[config.mk]
export PLATFORM = asap7
export DESIGN_NAME = exp_stream_sequencer
export DESIGN_NICKNAME = d
export VERILOG_FILES = /design/src/rtl/exp_stream_sequencer.sv
export SDC_FILE = /design/constraint.sdc
export NUM_CORES = 1
export LEC_CHECK = 0
export ABC_AREA = 1
export BUFFER_PORTS_ARGS = -buffer_cell BUFx2_ASAP7_75t_R
export CAP_MARGIN = 40
export CORE_MARGIN = 1.2
export CORE_UTILIZATION = 50
export CORNER = BC
export CTS_BUF_LIST = BUFx4_ASAP7_75t_R
export CTS_CLUSTER_DIAMETER = 40
export CTS_CLUSTER_SIZE = 24
export DETAILED_ROUTE_END_ITERATION = 10
export PLACE_DENSITY = 0.8
export SLEW_MARGIN = 20
export SYNTH_ARGS = -nofsm -noshare
export SYNTH_HDL_FRONTEND = slang
export SYNTH_SLANG_ARGS = --single-unit
[constraint.sdc]
# times in ps, capacitances in fF
create_clock -name clk -period 390 [get_ports clk]
set_input_delay 58.5 -clock clk [delete_from_list [all_inputs] [get_ports clk]]
set_output_delay 58.5 -clock clk [all_outputs]
set_load 5 [all_outputs]
[src/rtl/exp_stream_sequencer.sv]
// exp_stream_sequencer
// Drives one stochastic exponential evaluation on the bitstream exp unit.
// A binary operand becomes the x stream, four LFSR comparators produce the
// 1/2, 1/3, 1/4 and 1/5 coefficient streams, and y ones are counted over a
// 2**WIDTH cycle window after the unit's history has been flushed.
//
// Optional build macro: EXP_SEQ_COEFF_OVERRIDE_EN
//   Adds coeff_wr/coeff_sel/coeff_data so T2..T5 become IDLE-writable
//   registers. Without it the thresholds are fixed at floor(2**WIDTH/k).
//
// state  | meaning
// -------+-------------------------------------------------------------
// IDLE   | waiting for start; x stream held at 0
// WARM   | x stream driven for WARMUP cycles to flush unit history
// RUN    | 2**WIDTH cycle window, ones-counter accumulates exp_y
// DONE   | single cycle: done high, result just loaded

module exp_stream_sequencer #(
  parameter int WIDTH  = 8,
  parameter int WARMUP = 5
) (
  input  logic             clk,
  input  logic             n_rst,
  input  logic             start,
  input  logic             abort,
  input  logic [WIDTH-1:0] x_value,
  output logic             busy,
  output logic             done,
  output logic [WIDTH:0]   result,
  output logic             exp_x,
  output logic             exp_a2,
  output logic             exp_a3,
  output logic             exp_a4,
  output logic             exp_a5,
  input  logic             exp_y
`ifdef EXP_SEQ_COEFF_OVERRIDE_EN
  ,
  input  logic             coeff_wr,
  input  logic [1:0]       coeff_sel,
  input  logic [WIDTH-1:0] coeff_data
`endif
);

  localparam int FULL  = 1 << WIDTH;
  // Counter must hold both the window reload and the warm-up reload.
  localparam int CNT_W = (WIDTH > $clog2(WARMUP)) ? WIDTH : $clog2(WARMUP);

  localparam logic [CNT_W-1:0] WARM_LOAD = CNT_W'(WARMUP - 1);
  localparam logic [CNT_W-1:0] RUN_LOAD  = CNT_W'(FULL - 1);

  localparam logic [WIDTH-1:0] T2_RST = WIDTH'(FULL / 2);
  localparam logic [WIDTH-1:0] T3_RST = WIDTH'(FULL / 3);
  localparam logic [WIDTH-1:0] T4_RST = WIDTH'(FULL / 4);
  localparam logic [WIDTH-1:0] T5_RST = WIDTH'(FULL / 5);

  localparam logic [15:0] SEED_X = 16'hACE1;
  localparam logic [15:0] SEED_2 = 16'h1D87;
  localparam logic [15:0] SEED_3 = 16'h5B3C;
  localparam logic [15:0] SEED_4 = 16'hE2A9;
  localparam logic [15:0] SEED_5 = 16'h7F10;

  typedef enum logic [1:0] {
    S_IDLE = 2'd0,
    S_WARM = 2'd1,
    S_RUN  = 2'd2,
    S_DONE = 2'd3
  } state_t;

  state_t           state;
  state_t           state_nxt;

  logic [15:0]      lfsr_x;
  logic [15:0]      lfsr_2;
  logic [15:0]      lfsr_3;
  logic [15:0]      lfsr_4;
  logic [15:0]      lfsr_5;

  logic [WIDTH-1:0] t2;
  logic [WIDTH-1:0] t3;
  logic [WIDTH-1:0] t4;
  logic [WIDTH-1:0] t5;

  logic [WIDTH-1:0] x_lat;
  logic [WIDTH-1:0] x_cmp;
  logic [CNT_W-1:0] cycle_cnt;
  logic [WIDTH:0]   ones_cnt;
  logic [WIDTH:0]   ones_inc;
  logic             cnt_tc;
  logic             active_nxt;

  // x^16 + x^14 + x^13 + x^11 + 1, Fibonacci form, shifting towards the MSB
  function automatic logic [15:0] lfsr_step(input logic [15:0] s);
    return {s[14:0], s[15] ^ s[13] ^ s[12] ^ s[10]};
  endfunction

  assign cnt_tc   = (cycle_cnt == '0);
  assign ones_inc = ones_cnt + {{WIDTH{1'b0}}, exp_y};
  // On the start cycle x_lat is not loaded yet, so compare against the input.
  assign x_cmp    = (state == S_IDLE) ? x_value : x_lat;

`ifdef EXP_SEQ_COEFF_OVERRIDE_EN
  // Threshold registers, writable only while idle so a run sees fixed values
  always_ff @(posedge clk or negedge n_rst) begin
    if (!n_rst) begin
      t2 <= T2_RST;
      t3 <= T3_RST;
      t4 <= T4_RST;
      t5 <= T5_RST;
    end else if (coeff_wr && (state == S_IDLE)) begin
      case (coeff_sel)
        2'd0:    t2 <= coeff_data;
        2'd1:    t3 <= coeff_data;
        2'd2:    t4 <= coeff_data;
        default: t5 <= coeff_data;
      endcase
    end
  end
`else
  assign t2 = T2_RST;
  assign t3 = T3_RST;
  assign t4 = T4_RST;
  assign t5 = T5_RST;
`endif

  // Random sources free-run in every state
  always_ff @(posedge clk or negedge n_rst) begin
    if (!n_rst) begin
      lfsr_x <= SEED_X;
      lfsr_2 <= SEED_2;
      lfsr_3 <= SEED_3;
      lfsr_4 <= SEED_4;
      lfsr_5 <= SEED_5;
    end else begin
      lfsr_x <= lfsr_step(lfsr_x);
      lfsr_2 <= lfsr_step(lfsr_2);
      lfsr_3 <= lfsr_step(lfsr_3);
      lfsr_4 <= lfsr_step(lfsr_4);
      lfsr_5 <= lfsr_step(lfsr_5);
    end
  end

  // Registered coefficient streams, independent of the FSM
  always_ff @(posedge clk or negedge n_rst) begin
    if (!n_rst) begin
      exp_a2 <= 1'b0;
      exp_a3 <= 1'b0;
      exp_a4 <= 1'b0;
      exp_a5 <= 1'b0;
    end else begin
      exp_a2 <= (lfsr_2[WIDTH-1:0] < t2);
      exp_a3 <= (lfsr_3[WIDTH-1:0] < t3);
      exp_a4 <= (lfsr_4[WIDTH-1:0] < t4);
      exp_a5 <= (lfsr_5[WIDTH-1:0] < t5);
    end
  end

  // x stream gated by the next state so it is 0 in exactly IDLE and DONE
  always_ff @(posedge clk or negedge n_rst) begin
    if (!n_rst) begin
      exp_x <= 1'b0;
    end else begin
      exp_x <= active_nxt & (lfsr_x[WIDTH-1:0] < x_cmp);
    end
  end

  // State register
  always_ff @(posedge clk or negedge n_rst) begin
    if (!n_rst) begin
      state <= S_IDLE;
    end else begin
      state <= state_nxt;
    end
  end

  // Next-state logic; abort outranks the terminal count in WARM and RUN
  always_comb begin
    state_nxt = state;
    case (state)
      S_IDLE: if (start) state_nxt = S_WARM;
      S_WARM: begin
        if (abort)       state_nxt = S_IDLE;
        else if (cnt_tc) state_nxt = S_RUN;
      end
      S_RUN: begin
        if (abort)       state_nxt = S_IDLE;
        else if (cnt_tc) state_nxt = S_DONE;
      end
      default:           state_nxt = S_IDLE;
    endcase
  end

  // Moore outputs decoded from the current state
  always_comb begin
    busy       = (state == S_WARM) || (state == S_RUN);
    done       = (state == S_DONE);
    active_nxt = (state_nxt == S_WARM) || (state_nxt == S_RUN);
  end

  // Operand latch, down-counter, ones-counter and result register
  always_ff @(posedge clk or negedge n_rst) begin
    if (!n_rst) begin
      x_lat     <= '0;
      cycle_cnt <= '0;
      ones_cnt  <= '0;
      result    <= '0;
    end else begin
      case (state)
        S_IDLE: begin
          if (start) begin
            x_lat     <= x_value;
            cycle_cnt <= WARM_LOAD;
            ones_cnt  <= '0;
          end
        end
        S_WARM: begin
          if (!abort) begin
            cycle_cnt <= cnt_tc ? RUN_LOAD : (cycle_cnt - CNT_W'(1));
          end
        end
        S_RUN: begin
          if (!abort) begin
            ones_cnt <= ones_inc;
            // Loading on the final RUN edge makes result valid during DONE.
            if (cnt_tc) result    <= ones_inc;
            else        cycle_cnt <= cycle_cnt - CNT_W'(1);
          end
        end
        default: ;
      endcase
    end
  end

endmodule

## Word level (Yosys, flattened, before mapping)

Cells that the tools add are included.
Widths: inputs -> output; s select.

- Flip-flop bits (word level): 121
- Bits of input ports: 13
- Output and inout bits: 16
- Word-level logic and storage cells: 74

- $add $sub $neg: 2
- Order comparisons: 5
- Equality and inequality tests: 9
- Mux-type cells: 16
- Bitwise gates (word level): 17
- Reductions and logical operators: 10

Operator list:

| cell | count |
|---|---|
| $mux 8 | 6 |
| $pmux 8 s3 | 1 |
| $mux 9 | 2 |
| $pmux 9 s2 | 1 |
| $lt 8x7->1 const B | 2 |
| $xor 1x1->1 | 15 |
| $mux 2 | 5 |
| $add 9x1->9 | 1 |
| $logic_not 8->1 | 1 |
| $lt 8x6->1 const B | 1 |
| $lt 8x8->1 | 1 |
| $lt 8x8->1 const B | 1 |
| $ne 2x2->1 const B | 4 |
| $sub 8x1->8 const B | 1 |
| $eq 2x2->1 const B | 3 |
| $pmux 2 s3 | 1 |
| $reduce_and 3->1 | 2 |
| $reduce_and 5->1 | 1 |
| $eq 2x1->1 const B | 2 |
| $reduce_bool 3->1 | 1 |
| $logic_not 2->1 | 1 |
| $logic_or 1x1->1 | 2 |
| $reduce_and 2->1 | 1 |
| $reduce_bool 2->1 | 1 |
| other kinds (2) | 2 |

## Logic depth before layout (Yosys ltp)

Gate-level depths: netlist (run 1).

- Depth after elaboration: 7
- Mapped depth: 11

## Least setup slack after synthesis (run 1)

Ideal clock, no wire load.

- Kind: register to register
- Start point: reg state[0]
- End point: reg cycle_cnt[0]
- Library setup time: 15.1 ps
- Arrival time: 218.6 ps
- Data required time: 374.9 ps
- Path slack: 156.3 ps
- Stages on the path, launching flop included: 10
- Period minus slack after synthesis: 233.7 ps
- Cells stage by stage: DFFASRHQNx1 > INVx2 > NOR2x1 > AND2x4 > INVx2 > NAND2x2 > NOR2x2 > AOI21x1 > NAND2x1 > NAND2x1

- Longest elaborated chain between the ends: 3
- Elaborated cells between the ends (all ways): 10
- Classes of those cells: eq/ne (6); mux (1); reduce/logical (3)

Ends and longest elaborated chain:

| what | RTL line | source |
|---|---|---|
| from (decl) | 69 | `state_t state;` |
| from (signal assigned) | 171 | `state <= state_nxt;` |
| $eq 2x2->1 (tied with other cells) | 207 | `case (state)` |
| $ne 2x2->1 (no line) / $reduce_bool 3->1 (equally long branches) | -- |  |
| $reduce_and 5->1 (no line) | -- |  |
| to (signal assigned) | 217 | `cycle_cnt <= cnt_tc ? RUN_LOAD : (cycle_cnt - CNT_W'(1));` |
| to (signal assigned) | 225 | `else cycle_cnt <= cycle_cnt - CNT_W'(1);` |
| to (decl) | 85 | `logic [CNT_W-1:0] cycle_cnt;` |

Parallel ways exist; a longest one is shown, timed or not.
A chain may end at the register's enable or synchronous reset.

## Worst setup path in the final report (run 1)

- Start point: reg cycle_cnt[0]
- End point: reg result[3]

- Longest elaborated chain between the ends: 2

Ends and longest elaborated chain:

| what | RTL line | source |
|---|---|---|
| $logic_not 8->1 | 96 | `assign cnt_tc = (cycle_cnt == '0);` |
| $reduce_and 3->1 (no line) | -- |  |
| to (signal assigned) | 224 | `if (cnt_tc) result <= ones_inc;` |
| to (decl) | 29 | `output logic [WIDTH:0] result,` |

Every way passes these cells.

==> run metrics, run 1 <==
Via density=5.677; largest family of logic cells by synthesized area=simple AND/OR/NAND/NOR gates; design area=87.17 um^2; Post-CTS Setup Bufs=0; WL final=1025 um; HP Class=input port to async pin; fin crit share=74.47%; worst vdd ir=2877 uV; # DRC=0; row count=44; worst reg2reg setup slack=100 ps; Core Area=143.1 um^2; adder-cell area share of the yosys netlist=0%; Inserted Clock Buffers=17; Max Clock Freq=3443 MHz; Post-Synthesis Cell Area=73.29 um^2; fin. max-slew vios=0; Reg-to-Reg Start=cycle_cnt[0]$_DFFE_PN0P_; endpoints failing setup=0; WL M4=85 um; dpl cell area=83.09 um^2; Final Hold Slack=5.721 ps; DRT antenna net count=0; outcome=finished clean; grt ovf=0; Worst-path clk slew=17 ps; DP HPWL=742.3 um; Area Growth Syn to Fin=18.94%; reg-to-reg endpoint=result[3]$_DFFE_PN0P_; pin count of the biggest net entering global routing=51; starting density of the core=51.23%; Compound-Gate Fraction of Synth Area=10.03%; worst slew pin tran=152.3 ps; top post-synthesis cells by area=DFFASRHQNx1 (63%), INVx1 (6.7%), NAND2x1 (6.1%); die width=14.51 um; wire length on M2=391 um; WP data required=436 ps; Fin Setup TNS=0 ps; crit-path max FO=20; post-layout minimum cycle time=290.4 ps; Final nets=620; top-count cell post-synth=DFFASRHQNx1; share of cells above drive strength 1=19.19%; sinks on the clock net=121; Initial DRC Count=89; main flop type after synthesis=DFFASRHQNx1; Avg WL per Cell=1.448 um; average cell area after synthesis=0.1662 um^2; first-pass GRT wire length=1756 um; vias in the first global route=3830; largest area contributor in the synthesized netlist=DFFASRHQNx1; top post-synthesis cells by count=DFFASRHQNx1 (121), INVx1 (113), NAND2x1 (51), OAI21x1 (29); Clk Latency, worst-skew pair=54 ps; Fin. Hold Viols=0; RSZ-0062 raised after global routing=false; M3 wire len=506 um; slew margin rel.=52.40%; XOR/XNOR Fraction of Synth Area=5.470%; number of max-cap violations=0; hold_buf cts=0; Fillers=637; crit path launch type=flip-flop; Synth Warn #=1; Synth async-reset ratio=100.0%; Max clock buf depth=2; critical path arrival=336 ps; DR pass1 iterations=4; power density over the cells=13240 nW/um^2; sequential element share of the synthesized area=62.58%; overall power=0.001155 W; Overall Global Routing Usage=6.463%; top cell type's share of synthesized area=62.58%; DIE AREA=210.5 um^2; CTS tree=done; Via Count=4019; Leakage=36.03 nW; Mapped Cells=441; htree depth=4; DIE HEIGHT=14.51 um; post-synthesis simple-gate area fraction=14.34%; Worst Setup End Kind=flip-flop; Synth Register Bits=121; worst reg2reg path depth=9; Clk Tree Root Cell=BUFx4; post-CTS sizing=0; Final Skew=3.832 ps; gpl congestion=0.5713; Port Buf Inserts=28; Crit Path Class=flip-flop to flip-flop; Top-Level Pins=29; Distinct cells, synth=27; Diodes inserted=0
sequential cells by signal, indices dropped and copies added, names as in the netlist, 2 cells and up:
name	count
ones_cnt	9
cycle_cnt	8
x_lat	8
lfsr_x	16
lfsr_4	16
lfsr_3	16
result	9
state	2
lfsr_5	16
lfsr_2	16
critical path, cell delays in order, from the launching register on:
cell	delay [ps]
DFFASRHQNx1	54
AND3x1	23
NAND2x1	16
NOR2x1	17
NAND2x1	22
NOR2x1	16
NAND2x1	19
NOR2x1	64
NAND2x1	31
OAI21x1	11
per-layer routing:
metal  vias up  part of all wire, %  global-route usage (%)
M7           -                    0                       0
M6           0                    0                       0
M5           0                  4.0                   2.923
M4          35                  8.3                   2.104
M3         219                   49                   12.06
M2        2247                   38                   14.94
M1        1518                    -                       -
cells by family (layout without fill, tap and decap cells):
group | count (synthesis) | in the layout
buf+inv | 120 | 179
xor+xnor | 25 | 25
flops | 121 | 121
other cells | 1 | 121
compound gates | 65 | 65
simple gates | 109 | 109
worst max path at each step:
stage                                          end  cells past startpoint  slack, ps                      from
after floorplan           cycle_cnt[0]$_DFFE_PN0P_                      9        156        state[0]$_DFF_PN0_
after global placement    cycle_cnt[0]$_DFFE_PN0P_                      8        118        state[1]$_DFF_PN0_
after detailed placement     result[3]$_DFFE_PN0P_                      9        110  cycle_cnt[0]$_DFFE_PN0P_
after CTS                 cycle_cnt[5]$_DFFE_PN0P_                      8        106        state[1]$_DFF_PN0_
after global routing         result[3]$_DFFE_PN0P_                      9         92  cycle_cnt[0]$_DFFE_PN0P_
final                        result[3]$_DFFE_PN0P_                      9        100  cycle_cnt[0]$_DFFE_PN0P_
per-stage QoR:
step / instances / utilization, % / worst slack, ps
after global routing: 708 / 60.94 / 91.61
after detailed placement: 675 / 58.08 / 110.0
after floorplan: 561 / - / 156.3
after global placement: 675 / 58.08 / 117.6
after CTS: 707 / 60.71 / 106.1
final: 708 / 60.94 / 99.57
power breakdown:
| part | leakage, nW | switching, W | internal, W |
|---|---|---|---|
| clock | 2.37 | 0.000205 | 0.000131 |
| sequential | 12.6 | 0.0000429 | 0.000365 |
| combinational | 21.1 | 0.000262 | 0.000150 |
| total | 36.0 | 0.000510 | 0.000645 |
final cells by class:
| class | instances | area (um^2) | area share, % |
|---|---|---|---|
| inverter | 116 | 5.147 | 5.904 |
| multi-input combinational | 199 | 21.87 | 25.09 |
| clock buffer | 17 | 1.735 | 1.990 |
| tie | 121 | 5.293 | 6.071 |
| tap | 88 | 2.566 | 2.944 |
| timing repair buffer | 31 | 2.668 | 3.061 |
| clock inverter | 15 | 2.027 | 2.325 |
| sequential | 121 | 45.87 | 52.62 |
cell usage in the layout (no fill, tap or decap), types with 3 or more instances in the layout:
cell type and n:
INVx2 4, CKINVDCx5p33 3, NOR2x1 25, NAND3x1 4, INVx5 7, AND3x1 4, AO22x1 5, OR3x1 3
NAND2x2 3, BUFx4 17, XOR2x2 25, NAND2x1 51, AO21x1 7, BUFx2 27, OA21x2 11, AND2x2 10
AOI21x1 9, NOR3x1 5, OAI21x1 29, DFFASRHQNx1 121, TIEHIx1 121, INVx1 113
(Power assumes the default switching activity.)
==> inputs of run 2 (changes only) <==
ABC_AREA = 0   (was 1)
PLACE_DENSITY = 0.83   (was 0.8)
clock period = 240 ps   (was 390 ps; I/O delays follow)
==> run 2 against run 1 <==
Compared with the run above: routed wire length shrank 0.49%; utilization up 1.0 points; synthesized cell count is 5.4% lower; critical path depth down 6; clock power rose by 62%; non-clock buffer count increased by 22; critical endpoint is now busy.
==> run metrics, run 2 <==
outcome=finished clean; htree depth=4 (unchanged); sinks on the clock net=121 (unchanged); WL M4=82 um (-3.5%); Final Skew=4.231 ps (+0.3991 ps); Initial DRC Count=178 (+100%); fin. max-slew vios=0 (unchanged); top-count cell post-synth=DFFASRHQNx1; average cell area after synthesis=0.1700 um^2 (+2.3%); DR pass1 iterations=4 (unchanged); top cell type's share of synthesized area=64.71% (+2.1 points); final design utilization=61.97% (+1.0 points); worst slew pin tran=125.8 ps (-26.52 ps); Max clock buf depth=2 (unchanged); setup ws final=9.117 ps (-90.45 ps); Crit Path Class=flip-flop to output pin; Via density=5.784 (+1.9%); worst vdd ir=8273 uV (+190%); sequential element share of the synthesized area=64.71% (+2.1 points); post-CTS sizing=0 (unchanged); # DRC=0 (unchanged); Inserted Clock Buffers=17 (unchanged); DIE AREA=204.7 um^2 (-2.8%); Top-Level Pins=29 (unchanged); post-layout minimum cycle time=230.9 ps; DRT antenna net count=0 (unchanged); Overall Global Routing Usage=6.502% (+0.040 points); top post-synthesis cells by count=DFFASRHQNx1 (121), INVx1 (102), AO21x1 (40), NOR2x1 (26), XNOR2x2 (16); Core Area=137.3 um^2 (-4.0%); Final Hold Slack=5.719 ps (-0.001820 ps); Worst Setup End Kind=output pin; crit-path max FO=9 (-55%); fin crit share=96.20%; Post-Synthesis Cell Area=70.89 um^2 (-3.3%); Fin Setup TNS=0 ps (unchanged); starting density of the core=51.63% (+0.40 points); Via Count=4014 (-0.12%); RSZ-0062 raised after global routing=false; Avg WL per Cell=1.470 um (+1.5%); Mapped Cells=417 (-5.4%); top post-synthesis cells by area=DFFASRHQNx1 (65%), INVx1 (6.3%), AO21x1 (4.9%); Fin. Hold Viols=0 (unchanged); grt ovf=0 (unchanged); wire length on M2=389 um (-0.51%); vias in the first global route=3787 (-1.1%); Synth async-reset ratio=100.0% (unchanged); Diodes inserted=0 (unchanged); Area Growth Syn to Fin=20.03%; Final nets=608 (-1.9%); row count=43 (-2.3%); pin count of the biggest net entering global routing=40 (-22%); endpoints failing setup=0 (unchanged); M3 wire len=522 um (+3.2%); Setup Slack @ Placement=28.62 ps (-81.35 ps); Port Buf Inserts=28 (unchanged); critical path arrival=195 ps (-141 ps); Distinct cells, synth=31 (+15%); most frequent cells in the layout=DFFASRHQNx1 (121), TIEHIx1 (121), INVx1 (102); DIE HEIGHT=14.31 um (-1.4%); slew margin rel.=60.69% (+8.3 points); Clk Tree Root Cell=BUFx4; Synth Warn #=1 (unchanged); Max Clock Freq=4331 MHz; WP data required=204 ps (-232 ps); HP Class=input port to flip-flop; Leakage=35.15 nW (-2.4%); CTS tree=done; Clk Latency, worst-skew pair=55 ps (about the same); main flop type after synthesis=DFFASRHQNx1; die width=14.31 um (-1.4%); first-pass GRT wire length=1759 um (+0.17%); Worst-path clk slew=18 ps (+2 ps); crit path launch type=flip-flop; Synth Register Bits=121 (unchanged); DP HPWL=717.8 um (-3.3%); WL final=1020 um (-0.49%); number of max-cap violations=0 (unchanged); largest area contributor in the synthesized netlist=DFFASRHQNx1; share of cells above drive strength 1=23.85% (+4.7 points); gpl congestion=0.5148 (-9.9%); power density over the cells=21740 nW/um^2 (+64%)
## run 2: cell count changes in the layout (fill, tap and decap cells not counted), sizes merged, moves of 13 or more
cell	change
NAND2	-48
AO21	+34
BUF	+22
OAI21	-20
XNOR2	+16
XOR2	-14
INV	-13
## run 2: report_power, final
part | internal, W | switching, W | leakage (nW)
registers | 0.000611 | 0.0000823 | 12.6
logic | 0.000284 | 0.000328 | 20.1
clock network | 0.000213 | 0.000332 | 2.38
total | 0.00111 | 0.000742 | 35.2
## run 2: final timing paths
kind / endpoint / slack, ps / cells past startpoint / from
worst max-delay path: busy / 9 / 3 / state[1]$_DFF_PN0_
worst min-delay path: x_lat[3]$_DFFE_PN0P_ / 6 / 3 / x_value[3]
worst max register to register: result[4]$_DFFE_PN0P_ / 24 / 6 / cycle_cnt[1]$_DFFE_PN0P_
worst min register to register: lfsr_2[1]$_DFF_PN1_ / 28 / 1 / lfsr_2[0]$_DFF_PN1_
max in group asynchronous: lfsr_3[11]$_DFF_PN1_ / 138 / 4 / n_rst
min in group asynchronous: exp_a4$_DFF_PN0_ / 15 / 3 / n_rst
## run 2: per-stage QoR
stage                     std cells  power (W)  instance area (um^2)
after floorplan                 537   0.001217                 76.14
after global placement          649   0.001294                 80.54
after detailed placement        649   0.001306                 80.54
after CTS                       691   0.001855                 84.86
after global routing            694   0.001912                 85.09
final                           694   0.001849                 85.09
## run 2: logic make-up after synthesis
family | Yosys count | share of synthesized area (%)
AOI/OAI and AO/OA | 81 | 11.66
and+or+nand+nor | 68 | 8.659
adders and majority gates | 3 | 0.5553
xor gates and xnor gates | 27 | 6.109
DFF | 121 | 64.71
buffers and inverters | 116 | 8.248
other | 1 | 0.06170
## run 2: layout make-up
class | count | area, um^2
fill | 643 | 52.21
clock buffer | 17 | 1.735
clock inverter | 15 | 1.837
tie | 121 | 5.293
sequential | 121 | 45.87
tap | 86 | 2.508
timing repair buffer | 53 | 4.257
inverter | 102 | 4.461
multi-input combinational | 179 | 19.13
## run 2: repair_timing
item	CTS	global route
endpoints found under the setup margin	1	1
setup buffers	1	1
hold buffers	9	2
hold endpoints to repair	18	4
cloned	0	0
## run 2: worst max-delay path: stages (launching register included)
cell,delay (ps)
DFFASRHQNx1,55
XNOR2x2,39
INVx1,20
BUFx2,24
## run 2: per-layer routing
| metal | vias up | share of wire, % | track usage, % |
|---|---|---|---|
| M2 | 2269 | 38 | 14.53 |
| M6 | 0 | 0 | 0 |
| M3 | 200 | 51 | 12.85 |
| M7 | - | 0 | 0 |
| M1 | 1516 | - | - |
| M5 | 0 | 2.6 | 2.185 |
| M4 | 29 | 8.0 | 2.475 |
==> inputs of run 3 (changes only) <==
MAX_ROUTING_LAYER = M5   (was unset)
SLEW_MARGIN = unset   (was 20)
==> run 3 against run 2 <==
Compared with the run above: sequential cell count did not move; sequential power barely moved; die area did not move; maximum frequency fell by 0.32%; global-route usage rose by 2.0 points; cell count rose by 0.14%; setup slack got worse by 0.73 ps; hold slack got worse by 1.0 ps; critical path type unchanged; critical endpoint unchanged; largest cell class unchanged; highest routed layer unchanged.
==> run metrics, run 3 (same netlist as run 2, synthesis figures left out) <==
outcome=finished clean; Fin. Hold Viols=0 (unchanged); worst slew pin tran=126.3 ps (+0.4490 ps); Final Hold Slack=4.716 ps (-1.002 ps); Final Skew=3.807 ps (-0.4238 ps); Crit Path Class=flip-flop to output pin; Worst Setup End Kind=output pin; routing usage on M3=13.22% (+0.37 points); Clk Latency, worst-skew pair=55 ps (about the same); post-layout minimum cycle time=231.6 ps (+0.7323 ps); WL final=1008 um (-1.2%); endpoints failing setup=0 (unchanged); Via density=5.767 (-0.29%); Top-Level Pins=29 (unchanged); DIE AREA=204.7 um^2 (unchanged); crit path launch type=flip-flop; DR pass1 iterations=4 (unchanged); Core Area=137.3 um^2 (unchanged); most frequent cells in the layout=DFFASRHQNx1 (121), TIEHIx1 (121), INVx1 (102); power density over the cells=21640 nW/um^2 (-0.45%); Max Clock Freq=4318 MHz (-0.32%); Via Count=4008 (-0.15%); starting density of the core=51.63% (unchanged); worst reg2reg path depth=6 (unchanged); die width=14.31 um (unchanged); Max clock buf depth=2 (unchanged); DRT antenna net count=0 (unchanged); row count=43 (unchanged); Worst-path clk slew=17 ps (about the same); Leakage=35.26 nW (+0.30%); sinks on the clock net=121 (unchanged); number of max-cap violations=0 (unchanged); fin crit share=96.51% (+0.31 points); M2 Resource Use GR=14.10% (-0.43 points); Area Growth Syn to Fin=19.40%; post-CTS sizing=0 (unchanged); worst vdd ir=9057 uV (+9.5%); share of cells above drive strength 1=23.97% (+0.13 points); pin count of the biggest net entering global routing=40 (unchanged); slew margin rel.=60.55% (-0.14 points); CTS tree=done; # DRC=0 (unchanged); Avg WL per Cell=1.450 um (-1.3%); HP Class=input port to async pin; Inserted Clock Buffers=17 (unchanged); grt ovf=0 (unchanged); gpl congestion=0.5641 (+9.6%); M4 Resource Use GR=2.513% (+0.038 points); Initial DRC Count=65 (-63%); DIE HEIGHT=14.31 um (unchanged); Overall Global Routing Usage=8.490% (+2.0 points); critical path arrival=196 ps (about the same); htree depth=4 (unchanged); first-pass GRT wire length=1763 um (+0.23%); Top Usage Layer GRT=M2; Port Buf Inserts=28 (unchanged); Final nets=609 (+0.16%); Fin Setup TNS=0 ps (unchanged); fin. max-slew vios=0 (unchanged); WP data required=204 ps (about the same); RSZ-0062 raised after global routing=false; Diodes inserted=0 (unchanged); DP HPWL=704.7 um (-1.8%); vias in the first global route=3911 (+3.3%); Clk Tree Root Cell=BUFx4; crit-path max FO=9 (unchanged)
run 3: path summary, 6_finish.rpt:
path / startpoint / endpoint / slack (ps)
worst max-delay path: state[1]$_DFF_PN0_ / busy / 8
worst max register to register: cycle_cnt[1]$_DFFE_PN0P_ / result[4]$_DFFE_PN0P_ / 24
max in group asynchronous: n_rst / lfsr_5[8]$_DFF_PN1_ / 150
worst min-delay path: n_rst / exp_a4$_DFF_PN0_ / 5
min in group clk: x_value[3] / x_lat[3]$_DFFE_PN0P_ / 6
worst min register to register: lfsr_2[9]$_DFF_PN0_ / lfsr_2[10]$_DFF_PN1_ / 28
run 3: timing repair:
| action | CTS | global route |
|---|---|---|
| setup endpoints to repair | 1 | 1 |
| pin swaps | 0 | 0 |
| endpoints found under the hold margin | 28 | 1 |
| hold buffers | 9 | 1 |
| setup buffers | 1 | 3 |
run 3: area by class of cell:
cell class                      instances  area [um^2]
Fill cell                             629        52.66
Sequential cell                       121        45.87
Multi-Input combinational cell        179        19.13
Tie cell                              121        5.293
Inverter                              102        4.461
Timing Repair Buffer                   54        4.359
Tap cell                               86        2.508
Clock buffer                           18        1.837
Clock inverter                         14        1.181
run 3: per-stage QoR:
stage	cell area, um^2	util (%)	std cells	total power [W]	worst slack [ps]
5_1_grt	84.64	61.64	695	0.001894	0.4918
6_report	84.64	61.64	695	0.001831	8.385
2_1_floorplan	76.14	-	537	0.001217	32.89
3_3_place_gp	80.54	58.66	649	0.001294	32.28
3_5_place_dp	80.54	58.66	649	0.001306	28.99
4_1_cts	84.30	61.40	691	0.001832	2.937
run 3: per-layer routing:
metal / part of all wire [%] / wire (um) / vias up
M1: - / - / 1518
M2: 37 / 370 / 2245
M3: 52 / 527 / 213
M4: 8.3 / 84 / 32
M5: 2.5 / 25 / 0
M6: 0 / 0 / 0
M7: 0 / 0 / -
run 3: power by group:
group	total, W	internal (W)	switching (W)
Sequential	0.000695	0.000612	0.0000834
Combinational	0.000614	0.000286	0.000327
Clock	0.000523	0.000212	0.000310
Total	0.00183	0.00111	0.000721
run 3: worst max-delay path, stage by stage, from the launching register on:
cell         delay (ps)
DFFASRHQNx1          55
XNOR2x2              39
INVx1                20
BUFx2                24
